### src/rtl/key_pkg.sv
// Shared definitions for the keypad front-end.
//   key_state_e  : debounce/press FSM states
//   ENTRY_DIGITS : number of hex digits held by the entry register
//   prio_enc()   : 16-key priority encoder, keys[15] -> 0x0 ... keys[0] -> 0xF
package key_pkg;

  typedef enum logic [1:0] {
    IDLE     = 2'd0,
    DB_PRESS = 2'd1,
    PRESSED  = 2'd2,
    DB_REL   = 2'd3
  } key_state_e;

  localparam int unsigned ENTRY_DIGITS = 8;

  // Highest set bit wins; ascending scan lets higher bits overwrite lower ones.
  function automatic logic [3:0] prio_enc(input logic [15:0] v);
    logic [3:0] code;
    code = '0;
    for (int unsigned i = 0; i < 16; i++) begin
      if (v[i]) code = 4'(15 - i);
    end
    return code;
  endfunction

endpackage

### src/rtl/key_sync.sv
// Two-flop synchroniser for asynchronous key lines.
//   clk_i  : system clock
//   rst_ni : asynchronous active-low reset
//   d_i    : raw asynchronous inputs
//   q_o    : synchronised outputs
module key_sync #(
  parameter int unsigned W = 16
) (
  input  logic         clk_i,
  input  logic         rst_ni,
  input  logic [W-1:0] d_i,
  output logic [W-1:0] q_o
);

  logic [W-1:0] meta_q;
  logic [W-1:0] sync_q;

  always_ff @(posedge clk_i or negedge rst_ni) begin
    if (!rst_ni) begin
      meta_q <= '0;
      sync_q <= '0;
    end else begin
      meta_q <= d_i;
      sync_q <= meta_q;
    end
  end

  assign q_o = sync_q;

endmodule

### src/rtl/key_ctrl.sv
// Keypad front-end: synchronise, debounce and priority-encode a 16-key hex
// pad, emit one strobe per accepted press and shift the code into a 32-bit
// hex entry register.
//   clock      : system clock, rising edge
//   reset      : asynchronous active-low reset
//   keys       : raw key lines, 1 = pressed
//   clear      : synchronous clear of entry/ndigits (wins over same-cycle accept)
//   key_strobe : one-cycle pulse per accepted press
//   key_code   : code of last accepted key
//   key_down   : accepted key still held (PRESSED or DB_REL)
//   entry      : hex entry register, newest digit in [3:0]
//   ndigits    : digits entered since clear, saturating at ENTRY_DIGITS
module key_ctrl
  import key_pkg::*;
#(
  parameter int unsigned DEBOUNCE_CYCLES = 16,
  parameter int unsigned CNT_W           = 16
) (
  input  logic        clock,
  input  logic        reset,
  input  logic [15:0] keys,
  input  logic        clear,
  output logic        key_strobe,
  output logic [3:0]  key_code,
  output logic        key_down,
  output logic [31:0] entry,
  output logic [3:0]  ndigits
);

  localparam logic [CNT_W-1:0] CNT_LAST = CNT_W'(DEBOUNCE_CYCLES - 1);
  localparam logic [CNT_W-1:0] CNT_ONE  = CNT_W'(1);
  localparam logic [3:0]       ND_MAX   = 4'(ENTRY_DIGITS);

  logic [15:0] s;
  logic        any_s;
  logic [3:0]  code_s;

  key_state_e       state_q, state_d;
  logic [CNT_W-1:0] cnt_q, cnt_d;
  logic [3:0]       cand_q, cand_d;
  logic             accept;

  logic        strobe_q, strobe_d;
  logic [3:0]  code_q, code_d;
  logic        down_q, down_d;
  logic [31:0] entry_q, entry_d;
  logic [3:0]  nd_q, nd_d;

  key_sync #(.W(16)) u_sync (
    .clk_i  (clock),
    .rst_ni (reset),
    .d_i    (keys),
    .q_o    (s)
  );

  assign any_s  = |s;
  assign code_s = prio_enc(s);

  // State register plus debounce bookkeeping.
  always_ff @(posedge clock or negedge reset) begin
    if (!reset) begin
      state_q <= IDLE;
      cnt_q   <= '0;
      cand_q  <= '0;
    end else begin
      state_q <= state_d;
      cnt_q   <= cnt_d;
      cand_q  <= cand_d;
    end
  end

  // Next-state logic.
  always_comb begin
    state_d = state_q;
    cnt_d   = cnt_q;
    cand_d  = cand_q;
    accept  = 1'b0;
    unique case (state_q)
      IDLE: begin
        if (any_s) begin
          state_d = DB_PRESS;
          cand_d  = code_s;
          cnt_d   = CNT_ONE;
        end
      end
      DB_PRESS: begin
        if (!any_s) begin
          state_d = IDLE;
        end else if (code_s != cand_q) begin
          cand_d = code_s;
          cnt_d  = CNT_ONE;
        end else if (cnt_q == CNT_LAST) begin
          state_d = PRESSED;
          accept  = 1'b1;
        end else begin
          cnt_d = cnt_q + CNT_ONE;
        end
      end
      PRESSED: begin
        if (!any_s) begin
          state_d = DB_REL;
          cnt_d   = CNT_ONE;
        end
      end
      DB_REL: begin
        if (any_s) begin
          state_d = PRESSED;
        end else if (cnt_q == CNT_LAST) begin
          state_d = IDLE;
        end else begin
          cnt_d = cnt_q + CNT_ONE;
        end
      end
      default: state_d = IDLE;
    endcase
  end

  // Output logic; key_down follows the next state so it is registered
  // yet aligned with the state register.
  always_comb begin
    strobe_d = accept;
    code_d   = accept ? cand_q : code_q;
    down_d   = (state_d == PRESSED) || (state_d == DB_REL);
    entry_d  = entry_q;
    nd_d     = nd_q;
    if (clear) begin
      entry_d = '0;
      nd_d    = '0;
    end else if (accept) begin
      entry_d = {entry_q[27:0], cand_q};
      if (nd_q < ND_MAX) nd_d = nd_q + 4'd1;
    end
  end

  always_ff @(posedge clock or negedge reset) begin
    if (!reset) begin
      strobe_q <= 1'b0;
      code_q   <= '0;
      down_q   <= 1'b0;
      entry_q  <= '0;
      nd_q     <= '0;
    end else begin
      strobe_q <= strobe_d;
      code_q   <= code_d;
      down_q   <= down_d;
      entry_q  <= entry_d;
      nd_q     <= nd_d;
    end
  end

  assign key_strobe = strobe_q;
  assign key_code   = code_q;
  assign key_down   = down_q;
  assign entry      = entry_q;
  assign ndigits    = nd_q;

endmodule

### config.mk
export PLATFORM = asap7
export DESIGN_NAME = key_ctrl
export DESIGN_NICKNAME = d
export VERILOG_FILES = /design/src/rtl/key_pkg.sv /design/src/rtl/key_sync.sv /design/src/rtl/key_ctrl.sv
export SDC_FILE = /design/constraint.sdc
export NUM_CORES = 1
export LEC_CHECK = 0
export BUFFER_PORTS_ARGS = -buffer_cell BUFx2_ASAP7_75t_R
export CORE_MARGIN = 1
export CORE_UTILIZATION = 50
export CORNER = BC
export DETAILED_ROUTE_END_ITERATION = 8
export GPL_TIMING_DRIVEN = 0
export MAX_ROUTING_LAYER = M5
export PLACE_DENSITY = 0.72
export SLEW_MARGIN = 20
export SYNTH_ARGS = -nofsm -noshare
export SYNTH_HDL_FRONTEND = slang
export SYNTH_SLANG_ARGS = --single-unit
### constraint.sdc
# times in ps, capacitances in fF
create_clock -name clock -period 380 [get_ports clock]
set_clock_uncertainty 5 [all_clocks]
set_input_delay 57 -clock clock [delete_from_list [all_inputs] [get_ports clock]]
set_output_delay 57 -clock clock [all_outputs]
set_load 5 [all_outputs]
# Word-level counts from Yosys, hierarchy flattened
# Index checks and enable logic that the tools add are counted.
totals:
  regBits: 96
  in_bits: 19
  output_inout_bits: 42
  wordCells: 78
op_classes:
  add_sub_neg: 2
  order_cmp: 1
  n_eq_ne: 12
  n_mux: 44
  reduce_logical: 9
op_table:
  columns: ["cell", "n"]
  rows:
  - ["$mux 16", 6]
  - ["$mux 4", 22]
  - ["$mux 32", 2]
  - ["$pmux 16 s4", 1]
  - ["$add 16x1->16 const B", 1]
  - ["$eq 16x4->1 const B", 1]
  - ["$reduce_or 16->1", 1]
  - ["$mux 2", 7]
  - ["$ne 2x2->1 const B", 5]
  - ["$eq 2x2->1 const B", 4]
  - ["$pmux 2 s4", 1]
  - ["$pmux 4 s2", 1]
  - ["$reduce_and 4->1", 2]
  - ["$reduce_bool 2->1", 3]
  - ["$add 4x1->4 const B", 1]
  - ["$lt 4x4->1 const B", 1]
  - ["$mux 1", 4]
  - ["$ne 4x4->1", 1]
  - ["$eq 2x1->1 const B", 1]
  - ["$logic_not 2->1", 1]
  - ["$reduce_and 2->1", 1]
  - ["$logic_or 1x1->1", 1]

# Logic depth before layout (Yosys ltp)
# Gate-level depths: netlist of run 1.
logic_depth:
  word_depth: 22
  ltp_mapped: 9
  mapped_depth_nobuf: 8

# Cells and area by module
# A second synthesis of run 1 with hierarchy kept.
unflattened:
  cells_unflattened: 408
  area_unflattened_um2: 63.233
modules_own_cells:
  columns: ["mod", "instances", "cells_each", "area_each_um2", "seq_area_each_um2"]
  rows:
  - ["key_ctrl", 1, 343, 48.726, 23.882]
  - ["key_sync", 1, 65, 14.507, 12.131]

# Worst setup path after synthesis of run 1
# OpenSTA, ideal clock, no wires.
synth_timing:
  kind: "reg2reg"
  startpoint: "register u_sync.sync_q[15] (netlist: u_sync.q_o[15])"
  endpoint: "register cnt_q[14]"
  setup_time_ps: 14.6
  t_arrival_ps: 310.8
  required_time_ps: 360.4
  slack_ps: 49.7
  path_stages_with_launch: 9
  path_buffers: 0
  synth_period_minus_slack_ps: 330.3
  path_cell_list: "DFFASRHQNx1 -> AND4x2 -> AND4x2 -> XNOR2x1 -> OR4x2 -> OR5x2 -> OR5x1 -> XOR2x2 -> AND2x4"
synth_between:
  elab_chain_cells: 5
  word_cells_on_any_way: 11
  classes_between: "eq/ne (5); mux (4); reduce/logical (2)"
synth_rtl:
  columns: ["item", "line", "source"]
  rows:
  - ["from (decl)", "key_sync.sv:16", "logic [W-1:0] sync_q;"]
  - ["from (signal assigned)", "key_sync.sv:24", "sync_q <= meta_q;"]
  - ["$mux 4", "key_pkg.sv:21", "if (v[i]) code = 4'(15 - i);"]
  - ["$ne 4x4->1", "key_ctrl.sv:89", "end else if (code_s != cand_q) begin"]
  - ["$mux 16", "key_ctrl.sv:89", null]
  - ["$mux 16", "key_ctrl.sv:87", "if (!any_s) begin"]
  - ["$pmux 16 s4", "key_ctrl.sv:78", "unique case (state_q)"]
  - ["to (signal assigned)", "key_ctrl.sv:67", "cnt_q <= cnt_d;"]
  - ["to (decl)", "key_ctrl.sv:39", "logic [CNT_W-1:0] cnt_q, cnt_d;"]
# Parallel ways exist; a longest one is shown, timed or not. The select of a mux whose other input is x is not followed.
# A chain may end at the register's enable or synchronous reset.

# Final worst setup path of run 1
# Ends and elaborated chain as after synthesis.

==> results of run 1 <==
[power by group]
part	internal (mW)	switching, mW	total (mW)
Clock	0.101	0.131	0.233
Combinational	0.0638	0.0700	0.134
Sequential	0.265	0.0215	0.287
Total	0.430	0.223	0.653
[cell usage after synthesis, types with 5 or more instances]
library cell,count
AND4x2,5
AO21x1,10
XOR2x2,8
INVx1,76
BUFx2,11
NOR2x1,6
NAND2x1,47
AND2x2,11
DFFASRHQNx1,95
OR3x1,7
OA211x2,34
OA21x2,12
AND4x1,7
OAI21x1,8
AND5x1,7
AND3x1,14
[sequential cells by signal (all words and copies together) (netlist names)]
register       cells
key_code           4
state_q            1
key_strobe         1
cand_q             4
u_sync.q_o        16
u_sync.meta_q     16
key_down           1
entry             32
cnt_q             16
ndigits            4
[layer usage]
metal  track usage [%]  share of wire [%]  routed length, um
M5                2.52                3.0                 31
M6                   -                  0                  0
M2                16.8                 36                365
M4                3.13                 11                110
M3                15.9                 51                521
M7                   -                  0                  0
[stage by stage]
step                      util [%]  worst slack (ps)  cells  cell area, um^2
final                         63.9              27.8    656             76.4
after global routing          63.9              21.3    656             76.4
after CTS                     63.3              30.0    653             75.7
after detailed placement      60.6              34.1    621             72.4
after global placement        60.6              37.0    621             72.4
after floorplan                  -              49.7    481             65.7
[worst max-delay path, cell delays in order, from the launching register on]
cell and delay, ps:
DFFASRHQNx1 56, AND4x2 39, AND4x2 35, XNOR2x1 21
OR4x2 42, OR5x2 50, OR5x1 46, XOR2x2 30
AND2x4 13
[worst min-delay path by stage]
stage	to	startpoint	slack [ps]	depth (start not counted)
6_report	entry[6]	reset	6	2
2_1_floorplan	u_sync.q_o[0]	u_sync.meta_q[0]	26	1
5_1_grt	key_code[3]	reset	3	2
3_3_place_gp	u_sync.q_o[5]	u_sync.meta_q[5]	26	1
4_1_cts	ndigits[3]	clear	9	2
3_5_place_dp	u_sync.q_o[6]	u_sync.meta_q[6]	26	1
[logic make-up (layout without fill, tap and decap cells)]
logic type             Yosys count  after routing  share of synthesized area (%)
AO/OA/AOI/OAI                   74             74                           13.5
AND/OR/NAND/NOR                120            120                           18.6
flip-flops                      95             95                           58.4
XOR/XNOR                        10             10                           2.63
buffers and inverters           87            182                           6.70
other                            1             95                         0.0710
[layout make-up]
class                   count  area, um^2  area share, %
inverters                  76        3.32           4.35
clock inverters             5       0.656          0.859
multi-input cells         204        21.4           28.1
plain buffers              11       0.802           1.05
clock buffers              11        1.39           1.81
flip-flops and latches     95        36.0           47.2
repair buffers             79        6.27           8.21
tie cells                  95        4.16           5.44
well taps                  80        2.33           3.05
==> metrics.yaml, run 1 <==
floorplan:
  die_area_um2: 172
  start_util_pct: 51.5
  dieHeight_um: 13.1
  placementRows: 40
  io_pins: 61
  core_area_um2: 120
  die_w_um: 13.1
synth:
  ys_ff_latch: 95
  syn_inst: 387
  yosys_warnings: 1
  avgSynthCellArea_um2: 0.159
  synth_area_um2: 61.6
  yosys.area.top_type: "DFFASRHQNx1"
  yosysSeqAreaShare_pct: 58.4
  synth.distinct_cells: 34
  ys.flop_type: "DFFASRHQNx1"
  synth_top_area_share_pct: 58.4
  synthArstFlopShare_pct: 100
  synth_area_leaders: "DFFASRHQNx1 (58%), NAND2x1 (6.7%), OA211x2 (6.4%)"
setup_path:
  worstPathRequired_ps: 411
  end_kind: "flop"
  criticalPathCategory: "flop to flop"
  timing.rr.start: "u_sync.q_o[15]"
  rr_endpoint: "cnt_q[14]"
  startpoint_type: "flop"
  endpoint: "cnt_q[14]"
  cp_data_arrival_time_ps: 384
  r2r_slack_ps: 28
  critPathLaunch: "u_sync.q_o[15]"
  rr_worst_depth: 8
  cp_max_fo: 7
placed_design:
  port_buffers: 60
  routabilityCongestion: 0.528
  hpwl_um: 752
global_routing:
  grt_pass1_wl_mm: 1.72
  grt_max_degree: 96
  first_global_vias: 3778
  grt.overflow.total: 0
  track_usage_pct: 10.2
sta:
  grt_setup_unrepaired: "no"
  final.period_utilization_pct: 92.7
  hold_viol_final: 0
  timing.setup.tns_ps: 0
  fmax_ghz: 2.84
  relSlewSlack_pct: 74.2
  tightestPinTransition_ps: 82.5
  final-setup-viol-count: 0
  drv_slew: 0
  fin_crit_ps: 352
  whs_ps: 5.85
pwr:
  irDropWorstVdd_v: 0.00375
  p_total_mw: 0.653
  leakage_nw: 36.4
  power.density_nw_per_um2: 8550
clocking:
  cts_hold_repair.buffers: 16
  ctsLongestPathBuffers: 2
  cts-root-buf: "BUFx4"
  cts_setup_buffers: 0
  cts_buffers: 9
  cts_num_sinks: 95
  tritoncts: "built"
  cts_max_level: 3
  clk_latency_ps: 49
  clk_pin_slew_ps: 21
  cts_resized: 0
detailed_routing:
  ant_nets: 0
  finalWirelength_mm: 1.03
  via_count: 4105
  drtIter0Drc: 115
  avgRoutedWirePerCell_um: 1.57
  drc: 0
  first_pass_iters: 4
  viasPerCell: 6.26
layout:
  syn2layout_area_growth_pct: 23.9
  antenna_cells: 0
  final_net_count: 590
  fillCellCount: 606
  final_cell_mix: "DFFASRHQNx1 (95), TIEHIx1 (95), BUFx2 (87)"
  drive_gt1_share_pct: 32.8
outcome:
  status: "finished, final reports clean"
job:
  drv_cap: 0
hold_path:
  min_path_type: "input port to async pin"
No activity file was read; power rests on OpenSTA's default activity.
==> inputs of run 2 (changes only) <==
- SYNTH_HIERARCHICAL: unset -> 1
- SYNTH_MINIMUM_KEEP_SIZE: unset -> 0
==> metrics.yaml, run 2 <==
floorplan:
  io_pins: 61
  die_area_um2: 175
  dieHeight_um: 13.2
  die_w_um: 13.2
  start_util_pct: 51.1
  placementRows: 41
  core_area_um2: 124
clocking:
  cts_num_sinks: 95
  clk_pin_slew_ps: 20
  cts_setup_buffers: 0
  cts_resized: 0
  ctsLongestPathBuffers: 2
  cts_max_level: 3
  cts_buffers: 9
  clk_latency_ps: 48
  tritoncts: "built"
  cts-root-buf: "BUFx4"
global_routing:
  grt_max_degree: 96
  track_usage_pct: 9.84
  grt.overflow.total: 0
  grt_pass1_wl_mm: 1.79
  first_global_vias: 3934
setup_path:
  path_delay_family: "simple AND/OR/NAND/NOR gates"
  end_kind: "flop"
  criticalPathCategory: "flop to flop"
  startpoint_type: "flop"
  cp_max_fo: 10
  cp_slowest_stage_delay_ps: 48
  crit_top_cell: "OR4x2"
  crit_chain: "INVx3, OR4x2, OR4x2, XNOR2x2, OR4x1, OR5x1, OR3x1, XOR2x2, AND2x4"
  cp_data_arrival_time_ps: 377
  crit_buf_inv: 1
  critical_path.slowest_cell: "DFFASRHQNx1"
  worstPathRequired_ps: 409
pwr:
  switching_share_pct: 32.4
  p_seq_share_pct: 48.8
  leakage_nw: 36.2
  clkPwrFrac_pct: 37.3
  power_frac_comb_pct: 13.8
  p_total_mw: 0.532
  p_switching_mw: 0.172
  internal_power_mw: 0.360
  power.density_nw_per_um2: 6870
  irDropWorstVdd_v: 0.00339
synth:
  avgSynthCellArea_um2: 0.155
  ys_ff_latch: 95
  synth_area_leaders: "DFFASRHQNx1 (57%), NAND2x1 (5.8%), OA211x2 (5.5%)"
  synth.distinct_cells: 31
  synth_top_area_share_pct: 57.0
  yosysSeqAreaShare_pct: 57.0
  synthTopCellsByCount: "DFFASRHQNx1 (95), INVx1 (61), NAND2x1 (42)"
  yosys.area.top_type: "DFFASRHQNx1"
  syn_inst: 408
  synthArstFlopShare_pct: 100
  synth_most_common_cell: "DFFASRHQNx1"
  synth_area_um2: 63.2
  ys.flop_type: "DFFASRHQNx1"
  yosys_warnings: 33
sta:
  relSlewSlack_pct: 80.1
  hold_viol_final: 0
  grt_setup_unrepaired: "no"
  fin_crit_ps: 348
  timing.setup.tns_ps: 0
  final.period_utilization_pct: 91.5
  tightestPinTransition_ps: 63.8
  final-setup-viol-count: 0
  fmax_ghz: 2.88
  drv_slew: 0
layout:
  antenna_cells: 0
  drive_gt1_share_pct: 34.3
  final_net_count: 610
  syn2layout_area_growth_pct: 22.5
  fillCellCount: 654
  final_cell_mix: "DFFASRHQNx1 (95), TIEHIx1 (95), BUFx2 (90)"
  largest_reg_flops: 32
outcome:
  status: "finished, final reports clean"
placed_design:
  port_buffers: 60
  routabilityCongestion: 0.578
  hpwl_um: 761
detailed_routing:
  drtIter0Drc: 158
  viasPerCell: 6.18
  ant_nets: 0
  drc: 0
  via_count: 4182
  first_pass_iters: 6
  avgRoutedWirePerCell_um: 1.54
  finalWirelength_mm: 1.05
hold_path:
  min_path_type: "input port to flop"
job:
  drv_cap: 0
[run 2: changes by cell type after synthesis, moves of 5 or more]
| cell | before | now |
|---|---|---|
| AND4x2 | 5 | 0 |
| INVx3 | 0 | 32 |
| OR4x1 | 2 | 8 |
| INVx1 | 76 | 61 |
| NAND2x1 | 47 | 42 |
| NOR2x1 | 6 | 13 |
| AO21x1 | 10 | 15 |
[run 2: power by group through the flow]
stage | Clock, mW | Combinational [mW] | Sequential, mW
finish | 0.199 | 0.0737 | 0.260
global route | 0.211 | 0.0784 | 0.260
CTS | 0.203 | 0.0696 | 0.260
detailed placement | 0 | 0.0665 | 0.268
global placement | 0 | 0.0657 | 0.268
floorplan | 0 | 0.0506 | 0.267
[run 2: cells by family (layout without fill, tap and decap cells)]
family                    count (synthesis)  count (layout)  share of synthesized area, %
and+or+nand+nor                         122             122                          18.1
buffers and inverters                   105             199                          9.29
xor gates and xnor gates                  7               7                          1.78
AOI/OAI and AO/OA                        77              77                          13.7
DFF                                      95              95                          57.0
other                                     2              95                         0.138
[run 2: layout make-up]
class / instances / area (um^2) / area share (%)
clock buffer: 12 / 1.24 / 1.60
inverter: 93 / 5.00 / 6.46
buffer: 12 / 0.875 / 1.13
timing repair buffer: 79 / 6.27 / 8.10
clock inverter: 3 / 0.233 / 0.301
multi-input combinational: 206 / 21.3 / 27.5
tap: 82 / 2.39 / 3.09
tie: 95 / 4.16 / 5.37
sequential: 95 / 36.0 / 46.5
[run 2: worst register-to-register path, delay by kind of cell (launching register included)]
family | cells | stage delay, ps
buffers and inverters | 1 | 10
AND/OR/NAND/NOR | 6 | 210
flip-flops | 1 | 48
XOR/XNOR | 2 | 61
[run 2: what timing repair did]
action	in CTS	in global routing
endpoints found under the setup margin	0	0
hold endpoints to repair	13	4
hold buffers	13	4
[run 2: stage by stage]
step                      instances  setup slack, ps  area, um^2  hold WS, ps  utilization, %
after CTS                       671             34.6        76.5       0.0218            61.8
final                           677             32.3        77.4         11.8            62.6
after detailed placement        643             40.0        74.1         29.6            59.9
after global placement          643             42.5        74.1         29.4            59.9
after floorplan                 501             55.6        67.3         29.3               -
after global routing            677             23.4        77.4         9.36            62.6
[run 2: metal layers]
layer / vias up / track usage, % / routed length, um
M3: 206 / 15.3 / 533
M6: 0 / - / 0
M5: 0 / 1.82 / 21
M1: 1595 / - / -
M7: - / - / 0
M4: 34 / 2.34 / 77
M2: 2347 / 17.6 / 414
[run 2: path summary, 6_finish.rpt]
kind | from | end | slack (ps) | cells after the start
max in group asynchronous | reset | entry[15] | 277 | 4
hold / removal | keys[1] | u_sync/meta_q[1] | 12 | 2
setup / recovery | u_sync/q_o[10] | cnt_q[15] | 32 | 9
hold reg to reg | u_sync/meta_q[12] | u_sync/q_o[12] | 27 | 1
min in group asynchronous | reset | cnt_q[6] | 13 | 2
setup reg to reg | u_sync/q_o[10] | cnt_q[15] | 32 | 9
==> inputs of run 3 (changes only) <==
- SKIP_LAST_GASP: unset -> 1
- clock period: 380 -> 386 ps (I/O delays scaled with it)
==> metrics.yaml, run 3 (synthesized netlist as in run 2, its figures left out) <==
clocking:
  cts_buffers: 9
  ctsLongestPathBuffers: 2
  cts_max_level: 3
  cts_hold_repair.buffers: 0
  clk_latency_ps: 48
  cts_setup_buffers: 0
  tritoncts: "built"
  clk_pin_slew_ps: 20
  cts_num_sinks: 95
  cts-root-buf: "BUFx4"
  cts_resized: 0
sta:
  fin_crit_ps: 347
  final-setup-viol-count: 0
  fmax_ghz: 2.88
  tightestPinTransition_ps: 68.7
  relSlewSlack_pct: 78.5
  timing.setup.tns_ps: 0
  grt_setup_unrepaired: "no"
  hold_viol_final: 0
  final.period_utilization_pct: 89.9
  drv_slew: 0
layout:
  fin_cells: 676
  antenna_cells: 0
  largest_reg_flops: 32
  final_cell_mix: "DFFASRHQNx1 (95), TIEHIx1 (95), BUFx2 (89)"
  syn2layout_area_growth_pct: 22.3
  final_net_count: 609
  final_area_um2: 77.4
  drive_gt1_share_pct: 34.2
detailed_routing:
  viasPerCell: 6.17
  drtIter0Drc: 126
  via_count: 4172
  finalWirelength_mm: 1.04
  ant_nets: 0
  first_pass_iters: 6
  drc: 0
  avgRoutedWirePerCell_um: 1.54
pwr:
  power.density_nw_per_um2: 6770
  leakage_nw: 36.1
  irDropWorstVdd_v: 0.00334
floorplan:
  die_w_um: 13.2
  io_pins: 61
  die_area_um2: 175
  dieHeight_um: 13.2
  core_area_um2: 124
  placementRows: 41
  start_util_pct: 51.1
placed_design:
  post_dp_cell_area_um2: 74.1
  routabilityCongestion: 0.578
  dp.cells: 643
  hpwl_um: 761
  port_buffers: 60
setup_path:
  worstPathRequired_ps: 415
  startpoint_type: "flop"
  criticalPathCategory: "flop to flop"
  crit_top_cell: "OR4x2"
  critical_path.slowest_cell: "DFFASRHQNx1"
  path_delay_family: "simple AND/OR/NAND/NOR gates"
  crit_chain: "INVx3, OR4x2, OR4x2, XNOR2x2, OR4x1, OR5x1, OR3x1, XOR2x2, AND2x4"
  cp_max_fo: 10
  end_kind: "flop"
  cp_data_arrival_time_ps: 376
  cp_slowest_stage_delay_ps: 48
  crit_buf_inv: 1
global_routing:
  grt_pass1_wl_mm: 1.77
  first_global_vias: 3889
  grt.overflow.total: 0
  grt_max_degree: 96
  track_usage_pct: 9.76
outcome:
  status: "finished, final reports clean"
hold_path:
  min_path_type: "input port to async pin"
job:
  drv_cap: 0
-- run 3: cell count changes in the layout (fill, tap and decap cells not counted) --
cell   before  now
BUFx2      90   89
-- run 3: report_power, final --
group | total (mW) | internal, mW | switching (mW) | leakage, nW
Sequential | 0.256 | 0.246 | 0.00976 | 10.2
Combinational | 0.0722 | 0.0297 | 0.0424 | 24.9
Clock | 0.195 | 0.0784 | 0.117 | 1.09
-- run 3: metrics by stage --
| stage | worst slack [ps] | power, mW | hold slack (ps) | util (%) |
|---|---|---|---|---|
| 2_1_floorplan | 61.6 | 0.312 | 29.3 | - |
| 3_3_place_gp | 48.5 | 0.328 | 29.4 | 59.9 |
| 3_5_place_dp | 46.0 | 0.329 | 29.6 | 59.9 |
| 4_1_cts | 40.6 | 0.521 | 0.482 | 61.1 |
| 5_1_grt | 29.4 | 0.541 | 0.0494 | 62.5 |
| 6_report | 39.1 | 0.524 | 2.46 | 62.5 |
-- run 3: area by class of cell --
type / instances / area (um^2)
Clock inverter: 3 / 0.233
Sequential cell: 95 / 36.0
Fill cell: 652 / 46.4
Tap cell: 82 / 2.39
Inverter: 93 / 5.00
Buffer: 12 / 0.875
Multi-Input combinational cell: 206 / 21.3
Tie cell: 95 / 4.16
Clock buffer: 12 / 1.24
Timing Repair Buffer: 78 / 6.20
-- run 3: path summary, 6_finish.rpt --
path	startpoint	slack (ps)	cells after the start	to
min in group clock	keys[4]	13	2	u_sync/meta_q[4]
worst min-delay path	reset	2	1	cnt_q[6]
worst min register to register	u_sync/meta_q[12]	27	1	u_sync/q_o[12]
worst max-delay path	u_sync/q_o[10]	39	9	cnt_q[15]
worst max register to register	u_sync/q_o[10]	39	9	cnt_q[15]
max in group asynchronous	reset	292	3	entry[15]
-- run 3: per-layer routing --
metal | GRT usage (%) | vias to the layer above | wire (um)
M1 | - | 1593 | -
M2 | 17.8 | 2323 | 407
M3 | 15.0 | 225 | 528
M4 | 2.18 | 31 | 81
M5 | 1.79 | 0 | 20
M6 | - | 0 | 0
M7 | - | - | 0
